[config.mk]
export PLATFORM = ihp-sg13g2
export DESIGN_NAME = mem_port_arbiter
export DESIGN_NICKNAME = d
export VERILOG_FILES = /design/src/rtl/mem_port_arbiter.sv
export SDC_FILE = /design/constraint.sdc
export NUM_CORES = 1
export LEC_CHECK = 0
export BUFFER_PORTS_ARGS = -buffer_cell sg13g2_buf_4
export CORE_MARGIN = 20
export CORE_UTILIZATION = 25
export CTS_CLUSTER_SIZE = 8
export DETAILED_ROUTE_END_ITERATION = 10
export SLEW_MARGIN = 25
export SYNTH_ARGS = -nofsm -noshare
export SYNTH_HDL_FRONTEND = slang
export SYNTH_SLANG_ARGS = --single-unit
[constraint.sdc]
create_clock -name clk -period 2.9 [get_ports clk]
set_input_delay 0.58 -clock clk [delete_from_list [all_inputs] [get_ports clk]]
set_output_delay 0.58 -clock clk [all_outputs]
set_load 0.02 [all_outputs]
[src/rtl/mem_port_arbiter.sv]
// Two-requester round-robin arbiter for the single cache/memory port.
// One outstanding access; command held while memory stalls; stall timeout aborts.
module mem_port_arbiter #(
  parameter int unsigned ADDR_W      = 10,
  parameter int unsigned DATA_W      = 32,
  parameter int unsigned TIMEOUT_CYC = 255
) (
  input  logic              clk,
  input  logic              reset,
  input  logic              req0,
  input  logic              req1,
  input  logic              we0,
  input  logic              we1,
  input  logic [ADDR_W-1:0] addr0,
  input  logic [ADDR_W-1:0] addr1,
  input  logic [DATA_W-1:0] wdata0,
  input  logic [DATA_W-1:0] wdata1,
  output logic              done0,
  output logic              done1,
  output logic              err0,
  output logic              err1,
  output logic [DATA_W-1:0] rdata0,
  output logic [DATA_W-1:0] rdata1,
  output logic              mem_read,
  output logic              mem_write,
  output logic [ADDR_W-1:0] mem_addr,
  output logic [DATA_W-1:0] mem_wdata,
  input  logic              mem_stall,
  input  logic [DATA_W-1:0] mem_rdata,
  output logic              busy
);

  localparam int unsigned     CNT_W     = 16;
  localparam logic [CNT_W-1:0] CNT_LIMIT = CNT_W'(TIMEOUT_CYC - 1);

  typedef enum logic {IDLE, BUSY} state_t;

  state_t             r_state;
  logic               r_owner;
  logic               r_ptr;
  logic [CNT_W-1:0]   r_cnt;

  logic               w_elig0;
  logic               w_elig1;
  logic               w_win;
  logic               w_we;
  logic [ADDR_W-1:0]  w_addr;
  logic [DATA_W-1:0]  w_wdata;

  // A port whose done pulse is out this cycle is masked so a still-held req is not re-issued.
  assign w_elig0 = req0 & ~done0;
  assign w_elig1 = req1 & ~done1;
  assign w_win   = w_elig1 & (~w_elig0 | r_ptr);
  assign w_we    = w_win ? we1    : we0;
  assign w_addr  = w_win ? addr1  : addr0;
  assign w_wdata = w_win ? wdata1 : wdata0;

  // Arbitration FSM: grant in IDLE, hold command in BUSY until completion or timeout.
  always_ff @(posedge clk) begin
    if (reset) begin
      r_state   <= IDLE;
      r_owner   <= 1'b0;
      r_ptr     <= 1'b0;
      r_cnt     <= '0;
      done0     <= 1'b0;
      done1     <= 1'b0;
      err0      <= 1'b0;
      err1      <= 1'b0;
      rdata0    <= '0;
      rdata1    <= '0;
      mem_read  <= 1'b0;
      mem_write <= 1'b0;
      mem_addr  <= '0;
      mem_wdata <= '0;
      busy      <= 1'b0;
    end else begin
      done0 <= 1'b0;
      done1 <= 1'b0;
      err0  <= 1'b0;
      err1  <= 1'b0;
      case (r_state)
        IDLE: begin
          if (w_elig0 | w_elig1) begin
            r_owner   <= w_win;
            mem_read  <= ~w_we;
            mem_write <= w_we;
            mem_addr  <= w_addr;
            mem_wdata <= w_wdata;
            r_cnt     <= '0;
            busy      <= 1'b1;
            r_state   <= BUSY;
          end
        end
        BUSY: begin
          if (!mem_stall) begin
            if (r_owner) begin
              done1 <= 1'b1;
              if (mem_read) rdata1 <= mem_rdata;
            end else begin
              done0 <= 1'b1;
              if (mem_read) rdata0 <= mem_rdata;
            end
            mem_read  <= 1'b0;
            mem_write <= 1'b0;
            r_ptr     <= ~r_owner;
            busy      <= 1'b0;
            r_state   <= IDLE;
          end else if (r_cnt == CNT_LIMIT) begin
            if (r_owner) begin
              done1 <= 1'b1;
              err1  <= 1'b1;
            end else begin
              done0 <= 1'b1;
              err0  <= 1'b1;
            end
            mem_read  <= 1'b0;
            mem_write <= 1'b0;
            r_ptr     <= ~r_owner;
            r_cnt     <= '0;
            busy      <= 1'b0;
            r_state   <= IDLE;
          end else begin
            r_cnt <= r_cnt + CNT_W'(1);
          end
        end
        default: r_state <= IDLE;
      endcase
    end
  end

endmodule

Word level (Yosys, flattened, before mapping)
Index checks and enable logic that the tools add are counted.

Register bits: 132. Output and inout port bits: 113. Logic and storage cells: 68.

$add $sub $neg: 1. Equality and inequality tests: 5. Multiplexer cells: 27. Bitwise operators: 12. Reductions and logical operators: 8.

Operators with widths (count): 16-bit two-way mux (3); 32-bit two-way mux (1); 16-bit one-hot mux with 2 select lines (1); 1-bit two-way mux (17); 16-bit by 1-bit adder with 16-bit output (second input constant) (1); 16-bit by 8-bit equality test with 1-bit output (second input constant) (1); 10-bit two-way mux (1); 1-bit one-hot mux with 2 select lines (4); 2-bit AND reduction (4); 4-bit AND reduction (2); 1-bit inverter (7); 2-bit inequality test (second input constant) (2); 1-bit bitwise AND (3); 3-bit by 2-bit inequality test with 1-bit output (second input constant) (1); 3-bit OR reduction (1); 2-bit by 1-bit inequality test with 1-bit output (second input constant) (1); 1-bit OR (2); 2-bit OR reduction (1).

Logic depth before layout (Yosys ltp)
Gate-level depths: netlist (run 1).

Depth in word-level cells: 9. Gate-level depth with buffers: 7. Gate-level depth less buffers: 5.

Least setup slack after synthesis (run 1)
No wires, ideal clock.

Path type: input-to-reg. From: input req0. To: register mem_wdata[10]. Data arrival time: 1.320 ns. Data required time: 2.774 ns. Setup slack: 1.455 ns. Stages: 7. Path buffers: 2. Cell sequence: nand2b_1 > o21ai_1 > buf_2 > buf_2 > mux2_1 > nor2_1 > nor3_1.

Longest elaborated chain between the ends: 5.

RTL lines: start, declared (RTL line 10) `input logic req0,`; 1-bit bitwise AND (*) (RTL line 51) `assign w_elig0 = req0 & ~done0;`; 1-bit inverter (RTL line 53) `assign w_win = w_elig1 & (~w_elig0 | r_ptr);`; 1-bit OR (RTL line 53); 1-bit bitwise AND (RTL line 53); 32-bit two-way mux (RTL line 56) `assign w_wdata = w_win ? wdata1 : wdata0;`; end signal, assigned (RTL line 88) `mem_wdata <= w_wdata;`; end, declared (RTL line 27) `output logic [DATA_W-1:0] mem_wdata,`.

Mark *: on every way between the ends. The rest lies on a longest branch, timed or not. A chain may end at the register's enable or synchronous reset.

Worst setup path after layout (run 1)
From: input req0. To: register mem_addr[7].

Longest elaborated chain between the ends: 5.

RTL lines: 1-bit bitwise AND (*) (RTL line 51); 1-bit inverter (RTL line 53); 1-bit OR (RTL line 53); 1-bit bitwise AND (RTL line 53); 10-bit two-way mux (RTL line 55) `assign w_addr = w_win ? addr1 : addr0;`; end signal, assigned (RTL line 87) `mem_addr <= w_addr;`; end, declared (RTL line 26) `output logic [ADDR_W-1:0] mem_addr,`.

Marked as above.

==> results of run 1 <==
-- layout make-up --
type                    count  share of cell area
flip-flops and latches    132               0.375
multi-input cells         479               0.257
repair buffers            296               0.223
clock buffers              49              0.0872
tie cells                 132              0.0555
clock inverters             4             0.00126
inverters                   3            0.000947
-- cell usage after synthesis (all sizes together) --
master	n	share of area
a21o	2	0.0022
a21oi	72	0.058
a221oi	2	0.0026
and2	6	0.0048
and3	2	0.0022
buf	52	0.036
dfrbpq	132	0.57
inv	3	0.0014
mux2	43	0.069
nand2	140	0.090
nand2b	10	0.0080
nand3	10	0.0080
nand3b	2	0.0022
nand4	8	0.0077
nor2	102	0.066
nor2b	5	0.0040
nor3	49	0.039
nor4	4	0.0048
o21ai	7	0.0056
or2	3	0.0024
or3	3	0.0034
tiehi	1	0.00064
xnor2	1	0.0013
xor2	8	0.010
-- power breakdown --
part / internal [mW] / switching (mW) / total (mW)
Clock: 1.64 / 0.688 / 2.33
Combinational: 0.244 / 0.241 / 0.485
Sequential: 2.57 / 0.0318 / 2.60
-- worst paths after layout --
check                                   to  cells past startpoint
hold / removal     rdata1[23]$_SDFFE_PP0P_                      2
setup / recovery  mem_addr[7]$_SDFFE_PP0P_                      7
hold reg to reg    rdata1[23]$_SDFFE_PP0P_                      2
setup reg to reg  mem_addr[7]$_SDFFE_PP0P_                      6
-- logic make-up (layout without fill, tap and decap cells) --
logic type / after synthesis / count (layout) / share of synthesized area
AO/OA/AOI/OAI: 83 / 83 / 0.0681
XOR/XNOR: 9 / 9 / 0.0115
buffers and inverters: 55 / 352 / 0.0375
flip-flops: 132 / 132 / 0.571
multiplexers: 43 / 43 / 0.0689
other: 1 / 132 / 0.000641
AND/OR/NAND/NOR: 344 / 344 / 0.243
-- state kept, by name, summed over array words and instances (netlist names) --
register and cells:
err0 1, mem_read 1, rdata0 32, mem_wdata 32
r_cnt 16, err1 1, done1 1, r_ptr 1
mem_write 1, busy 1, rdata1 32, r_state 1
r_owner 1, done0 1, mem_addr 10
-- through the flow --
step	worst slack, ns	hold slack [ns]	total power [mW]	instance area, um^2
global route	1.22	0.313	5.61	17300
floorplan	1.45	0.284	2.85	12300
global placement	0.974	0.289	3.11	15700
finish	1.38	0.296	5.41	17300
CTS	1.37	0.299	5.46	17300
detailed placement	0.969	0.293	3.11	15700
-- critical path, cell delays in order --
cell	delay, ns
buf_4	0.06
nand2b_1	0.10
o21ai_1	0.39
buf_1	0.31
mux2_1	0.21
nor2_1	0.06
nor3_1	0.05
-- routing by layer --
metal   vias to the layer above  track usage  wire [um]  share of wire
Metal4                        0     0.000744        469          0.016
Metal5                        -            0          0              0
Metal3                       74       0.0931      12300           0.42
Metal1                     3035            -          -              -
Metal2                     2498        0.163      16700           0.57
==> run metrics, run 1 <==
RePlAce Congestion around 0.6; drt pass-1 iters 4; CTS tree built; GR Util All Layers 0.0624; I/O Buffers 235; Worst-Skew Late Latency 0.37 ns; clk buf depth 3; final setup fails 0; fill cell count around 2700; clk_skew 0.00822 ns; status finished, violations left; Inserted Diodes 0; max-fanout violation count 1; vias per cell between 5 and 6; post-route ant nets 0; leakage power ~1800 nW; Yosys reg bits about 130; Vias around 5600; total wire length between 20000 and 30000 um; Pwr Density roughly 310 nW/um^2; initial antenna violation count 0; initial detailed-routing violation count about 200; Max H-tree Level 5; hold buffer count at CTS 0; setup_tns 0 ns; post-CTS setup buffer count 0; area of the multi-input gates 4430 um^2; CP Data Arrival Time around 1.8 ns; Final #Nets between 1000 and 1500; CORE AREA 44200 um^2; GRT overflow 0; DP Wirelength between 20000 and 25000 um; # IOs 236; Pins Over Slew Limit 0; Synth Area per Inst between 15 and 20 um^2; Setup crit end kind register; WP data required about 3.1 ns; VDD IR-drop max ~0.0044 V; CTS root buf buf_8; failing checks max-fanout violations; Crit Path Max Fanout 8; sequential-to-total area share from yosys stat 0.571; post-synthesis cell area about 11000 um^2; drt drc 0; die width between 200 and 300 um; relative slew slack 0.821; Mapped Cells around 670; P&R area growth vs syn 52.3%; fin cells between 1000 and 1500; placed insts between 1000 and 1500; post-layout util 0.390; Unique masters post-synth 29; YS warnings 1; Worst-path clk slew 0.02 ns; global-route wire length before repair between 40000 and 50000 um; FF-to-FF setup slack 1.44 ns; Die H 253 um; most frequent cells in the layout 235 x buf_4, 139 x nand2_1, 132 x dfrbpq_1, 132 x tiehi, 101 x nor2_1; Post-CTS Resized 0; Startpoint Class input pin; Max-Cap Viols 0; die area between 60000 and 70000 um^2; RSZ-0062 raised after global routing no; Final Hold Fails 0; actual slew at the worst max-slew pin 0.448 ns; share of layout cells above drive strength 1 0.263; commonest non-fill, non-tap cell in the layout buf_4; starting density of the core 0.256; Worst Setup SP req0; largest net degree at the start of global routing 17; area occupied by registers about 6500 um^2; Sinks on Clock Net between 100 and 150; number of global-route vias before repair 6049; Hold Path Class reg2reg; WL/cell roughly 27 um; cts bufs inserted 49; tap cell count 0; reg-to-reg startpoint done0$_SDFF_PP0_; fmax between 0.6 and 0.7 GHz; crit path time final 1.52 ns; Final Cycle Share 0.524; HP Start rdata1[23]$_SDFFE_PP0P_; critical path class in2reg; FP Rows between 50 and 60
Power figures use the tool's default switching activity.
==> inputs of run 2 (changes only) <==
==> constraint.sdc (replaced) <==
create_clock -name clk -period 1.6 [get_ports clk]
set_input_delay 0.32 -clock clk [delete_from_list [all_inputs] [get_ports clk]]
set_output_delay 0.32 -clock clk [all_outputs]
set_load 0.02 [all_outputs]
==> run metrics, run 2 (synthesis gave the netlist of run 1 again) <==
status finished, violations left; failing checks max-fanout violations; GR Util All Layers 0.0603; number of global-route vias before repair ~6000; Startpoint Class register; share of layout cells above drive strength 1 0.271; setup_tns 0 ns; clock network power share 0.426; clk_skew approximately 0.024 ns; max-fanout violation count 1; Worst-path clk slew 0.02 ns; CP max stage delay approximately 0.27 ns; Max-Cap Viols 0; Setup WS post-layout 0.254 ns; leakage power 1800 nW; die width about 250 um; fmax around 0.74 GHz; RePlAce Congestion 0.588; Vias 5615; hold buffer count at CTS 0; sequential power share 0.482; # IOs between 200 and 250; Design Power around 9.8 mW; Setup crit end kind register; die area approximately 64000 um^2; initial detailed-routing violation count between 200 and 250; Max H-tree Level 5; Top Layer Used Metal4; CORE AREA 44200 um^2; actual slew at the worst max-slew pin between 0.3 and 0.4 ns; WP data required approximately 1.8 ns; cell internal pwr between 8 and 9 mW; clk buf depth 3; commonest non-fill, non-tap cell in the layout buf_4; Inserted Diodes 0; Final Hold Fails 0; drt pass-1 iters 4; VDD IR-drop max between 0.01 and 0.015 V; GRT overflow 0; worst path bufs/invs 1; critical path's slowest cell nor4_1; crit-path cells nor4_1 > nand4_1 > o21ai_1 > buf_1 > nand2b_1 > a21oi_1; critical path class reg2reg; Final Cycle Share 0.841; initial antenna violation count 0; Worst-Skew Late Latency 0.38 ns; largest net degree at the start of global routing 17; Post-CTS Resized 0; crit path time final around 1.3 ns; CP Data Arrival Time between 1.5 and 2 ns; CTS tree built; Pins Over Slew Limit 0; DP Area around 16000 um^2; Largest regs mem_wdata: 32 flops, rdata0: 32 flops, rdata1: 32 flops; Die H between 200 and 300 um; Metal4 Routed Length about 150 um; CTS root buf buf_8; Metal3 WL post-DR roughly 12000 um; post-route ant nets 0; post-layout util 0.393; cts bufs inserted just under 50; I/O Buffers around 240; global-route wire length before repair roughly 44000 um; most frequent cells in the layout 237 x buf_4, 139 x nand2_1, 132 x dfrbpq_1, 132 x tiehi, 101 x nor2_1; Pwr Density around 560 nW/um^2; FP Rows 55; DP Wirelength roughly 24000 um; Final #Nets roughly 1200; drt drc 0; post-CTS setup buffer count 0; total wire length just under 30000 um; Comb pwr share 0.092; WL/cell 26.2 um; Net Sw Frac 0.174; final setup fails 0; vias per cell around 5.1; relative slew slack 0.848; Switch Pwr approximately 1.7 mW; Routed Metal2 length 16400 um; tap cell count 0; Crit Path Max Fanout 4; P&R area growth vs syn 53.5%; critical path's top delay family simple AND/OR/NAND/NOR gates; fin area about 17000 um^2; starting density of the core 0.256; Hold Path Class in2reg; pre-CTS setup slack around 0.18 ns; RSZ-0062 raised after global routing no; Sinks on Clock Net 132
run 2: changes by cell type in the layout (fill, tap and decap cells not counted), sizes merged:
cell  previous run  this run
buf            345       351
run 2: final cells by class:
type | count | area, um^2
clock inverters | 4 | 21.8
repair buffers | 302 | 3990
clock buffers | 49 | 1500
fillers | 2761 | 26800
multi-input cells | 479 | 4430
inverters | 3 | 16.3
flip-flops and latches | 132 | 6470
tie cells | 132 | 958
run 2: per-stage QoR:
step | hold WS [ns] | cells
3_3_place_gp | 0.288 | 1048
2_1_floorplan | 0.284 | 798
6_report | 0.118 | 1101
3_5_place_dp | 0.290 | 1048
4_1_cts | 0.0904 | 1101
5_1_grt | 0.0550 | 1101
run 2: worst reg2reg max path, stage by stage (launching register included):
cell and delay (ns):
dfrbpq_1 0.20, nor4_1 0.27, nand4_1 0.20, o21ai_1 0.26, buf_1 0.15, nand2b_1 0.08
a21oi_1 0.05
run 2: routing by layer:
metal   global-route usage  vias up
Metal4                   0        0
Metal5                   0        -
Metal2               0.154     2530
Metal1                   -     3057
Metal3              0.0931       28
run 2: final timing paths:
| check | startpoint | endpoint | slack (ns) | cells past startpoint |
|---|---|---|---|---|
| hold / removal | mem_rdata[11] | rdata0[11]$_SDFFE_PP0P_ | 0.12 | 3 |
| setup reg to reg | r_cnt[12]$_SDFFE_PP0P_ | r_cnt[0]$_SDFFE_PP0P_ | 0.25 | 6 |
| hold reg to reg | rdata1[2]$_SDFFE_PP0P_ | rdata1[2]$_SDFFE_PP0P_ | 0.30 | 2 |
| setup / recovery | r_cnt[12]$_SDFFE_PP0P_ | r_cnt[0]$_SDFFE_PP0P_ | 0.25 | 6 |
run 2: power groups by stage:
stage          Combinational [mW]  Clock (mW)  Sequential, mW
2_1_floorplan               0.354           0            4.81
3_3_place_gp                0.901           0            4.75
3_5_place_dp                0.903           0            4.76
4_1_cts                     0.907        4.25            4.72
5_1_grt                     0.983        4.43            4.73
6_report                    0.898        4.17            4.72
==> inputs of run 3 (changes only) <==
==> constraint.sdc (replaced) <==
create_clock -name clk -period 1.41 [get_ports clk]
set_input_delay 0.282 -clock clk [delete_from_list [all_inputs] [get_ports clk]]
set_output_delay 0.282 -clock clk [all_outputs]
set_load 0.02 [all_outputs]
==> run metrics, run 3 (synthesis gave the netlist of run 1 again) <==
Max H-tree Level 5; I/O Buffers approximately 240; post-route ant nets 0; VDD IR-drop max between 0.015 and 0.02 V; CTS root buf buf_8; largest net degree at the start of global routing 17; Largest regs mem_wdata: 32 flops, rdata0: 32 flops, rdata1: 32 flops; Final #Nets approximately 1200; sequential power share 0.481; commonest non-fill, non-tap cell in the layout buf_4; Post-CTS Resized 0; hold buffer count at CTS 0; die area around 64000 um^2; fmax between 0.7 and 0.8 GHz; failing checks max-fanout violations; max-fanout violation count 1; CP max stage delay roughly 0.24 ns; Final Cycle Share 0.913; GR Util All Layers 0.0613; Worst-path clk slew roughly 0.020 ns; crit path time final approximately 1.3 ns; Max-Cap Viols 0; share of layout cells above drive strength 1 0.280; RePlAce Congestion around 0.6; worst path bufs/invs 1; Worst-Skew Late Latency about 0.37 ns; clk buf depth 3; Net Sw Frac 0.174; cell internal pwr 9.19 mW; critical path's slowest cell nor4_1; Inserted Diodes 0; tap cell count 0; Crit Path Max Fanout 6; FP Rows 55; Switch Pwr about 1.9 mW; CTS tree built; Setup crit end kind register; Design Power approximately 11 mW; starting density of the core 0.256; # IOs about 240; CP Data Arrival Time roughly 1.5 ns; total wire length roughly 29000 um; Comb pwr share 0.093; leakage power ~1800 nW; vias per cell roughly 5; most frequent cells in the layout 237 x buf_4, 139 x nand2_1, 132 x dfrbpq_1, 132 x tiehi, 101 x nor2_1; area of the multi-input gates approximately 4400 um^2; crit-path cells nor4_1 > nand4_1 > o21ai_1 > buf_2 > nand2_2 > a221oi_1; Die H around 250 um; die width around 250 um; RSZ-0062 raised after global routing no; post-CTS setup buffer count 0; CORE AREA approximately 44000 um^2; fill cell count between 2000 and 3000; setup_tns 0 ns; Pins Over Slew Limit 0; initial antenna violation count 0; Vias between 5000 and 6000; clk_skew just over 0.006 ns; global-route wire length before repair 44700 um; FF-to-FF setup slack between 0.1 and 0.15 ns; critical path class reg2reg; DP Wirelength roughly 24000 um; number of global-route vias before repair 6055; Hold Path Class in2reg; P&R area growth vs syn 55.0%; cts bufs inserted 49; actual slew at the worst max-slew pin 0.270 ns; status finished, violations left; critical path's top delay family simple AND/OR/NAND/NOR gates; GRT overflow 0; Final Hold Fails 0; WL/cell 26.3 um; area occupied by registers ~6500 um^2; relative slew slack 0.892; drt drc 0; Startpoint Class register; clock network power share 0.426; initial detailed-routing violation count ~230; drt pass-1 iters 4; Pwr Density ~630 nW/um^2; Sinks on Clock Net between 100 and 150; WP data required 1.63 ns; final setup fails 0
run 3: path summary, 6_finish.rpt:
path | from | to | cells after the start
worst min register to register | rdata1[0]$_SDFFE_PP0P_ | rdata1[0]$_SDFFE_PP0P_ | 2
worst max register to register | r_cnt[12]$_SDFFE_PP0P_ | r_ptr$_SDFFE_PP0P_ | 6
worst min-delay path | mem_rdata[14] | rdata0[14]$_SDFFE_PP0P_ | 3
worst max-delay path | r_cnt[12]$_SDFFE_PP0P_ | r_ptr$_SDFFE_PP0P_ | 6
run 3: worst reg2reg max path: stages, from the launching register on:
cell,delay [ns]
dfrbpq_1,0.20
nor4_1,0.24
nand4_1,0.21
o21ai_1,0.12
buf_2,0.14
nand2_2,0.08
a221oi_1,0.15
run 3: layer usage:
layer   part of all wire  wire length, um  up-vias  GRT usage
Metal1                 -                -     3092          -
Metal3              0.43            12500       54     0.0935
Metal5                 0                0        -          0
Metal4             0.013              395        0          0
Metal2              0.56            16500     2513      0.159
run 3: area by class of cell:
| type | count | area share |
|---|---|---|
| timing repair buffer | 316 | 0.237 |
| clock inverter | 4 | 0.00124 |
| multi-input combinational | 479 | 0.252 |
| tie | 132 | 0.0546 |
| clock buffer | 49 | 0.0857 |
| inverter | 3 | 0.000930 |
| sequential | 132 | 0.368 |
run 3: metrics by stage:
stage          hold slack (ns)  utilization  cells  cell area, um^2  setup WS (ns)
2_1_floorplan            0.284            -    798            12300          0.263
3_3_place_gp             0.286        0.362   1061            16000         0.0777
3_5_place_dp             0.293        0.363   1062            16000         0.0276
4_1_cts                 0.0589        0.397   1115            17600          0.134
5_1_grt                 0.0543        0.397   1115            17600       0.000624
6_report                0.0896        0.397   1115            17600          0.123
run 3: power groups by stage:
stage	combinational, mW	sequential (mW)	clock, mW
global placement	1.04	5.39	0
global route	1.13	5.37	5.01
detailed placement	1.04	5.40	0
finish	1.03	5.35	4.74
CTS	1.04	5.36	4.82
floorplan	0.401	5.46	0
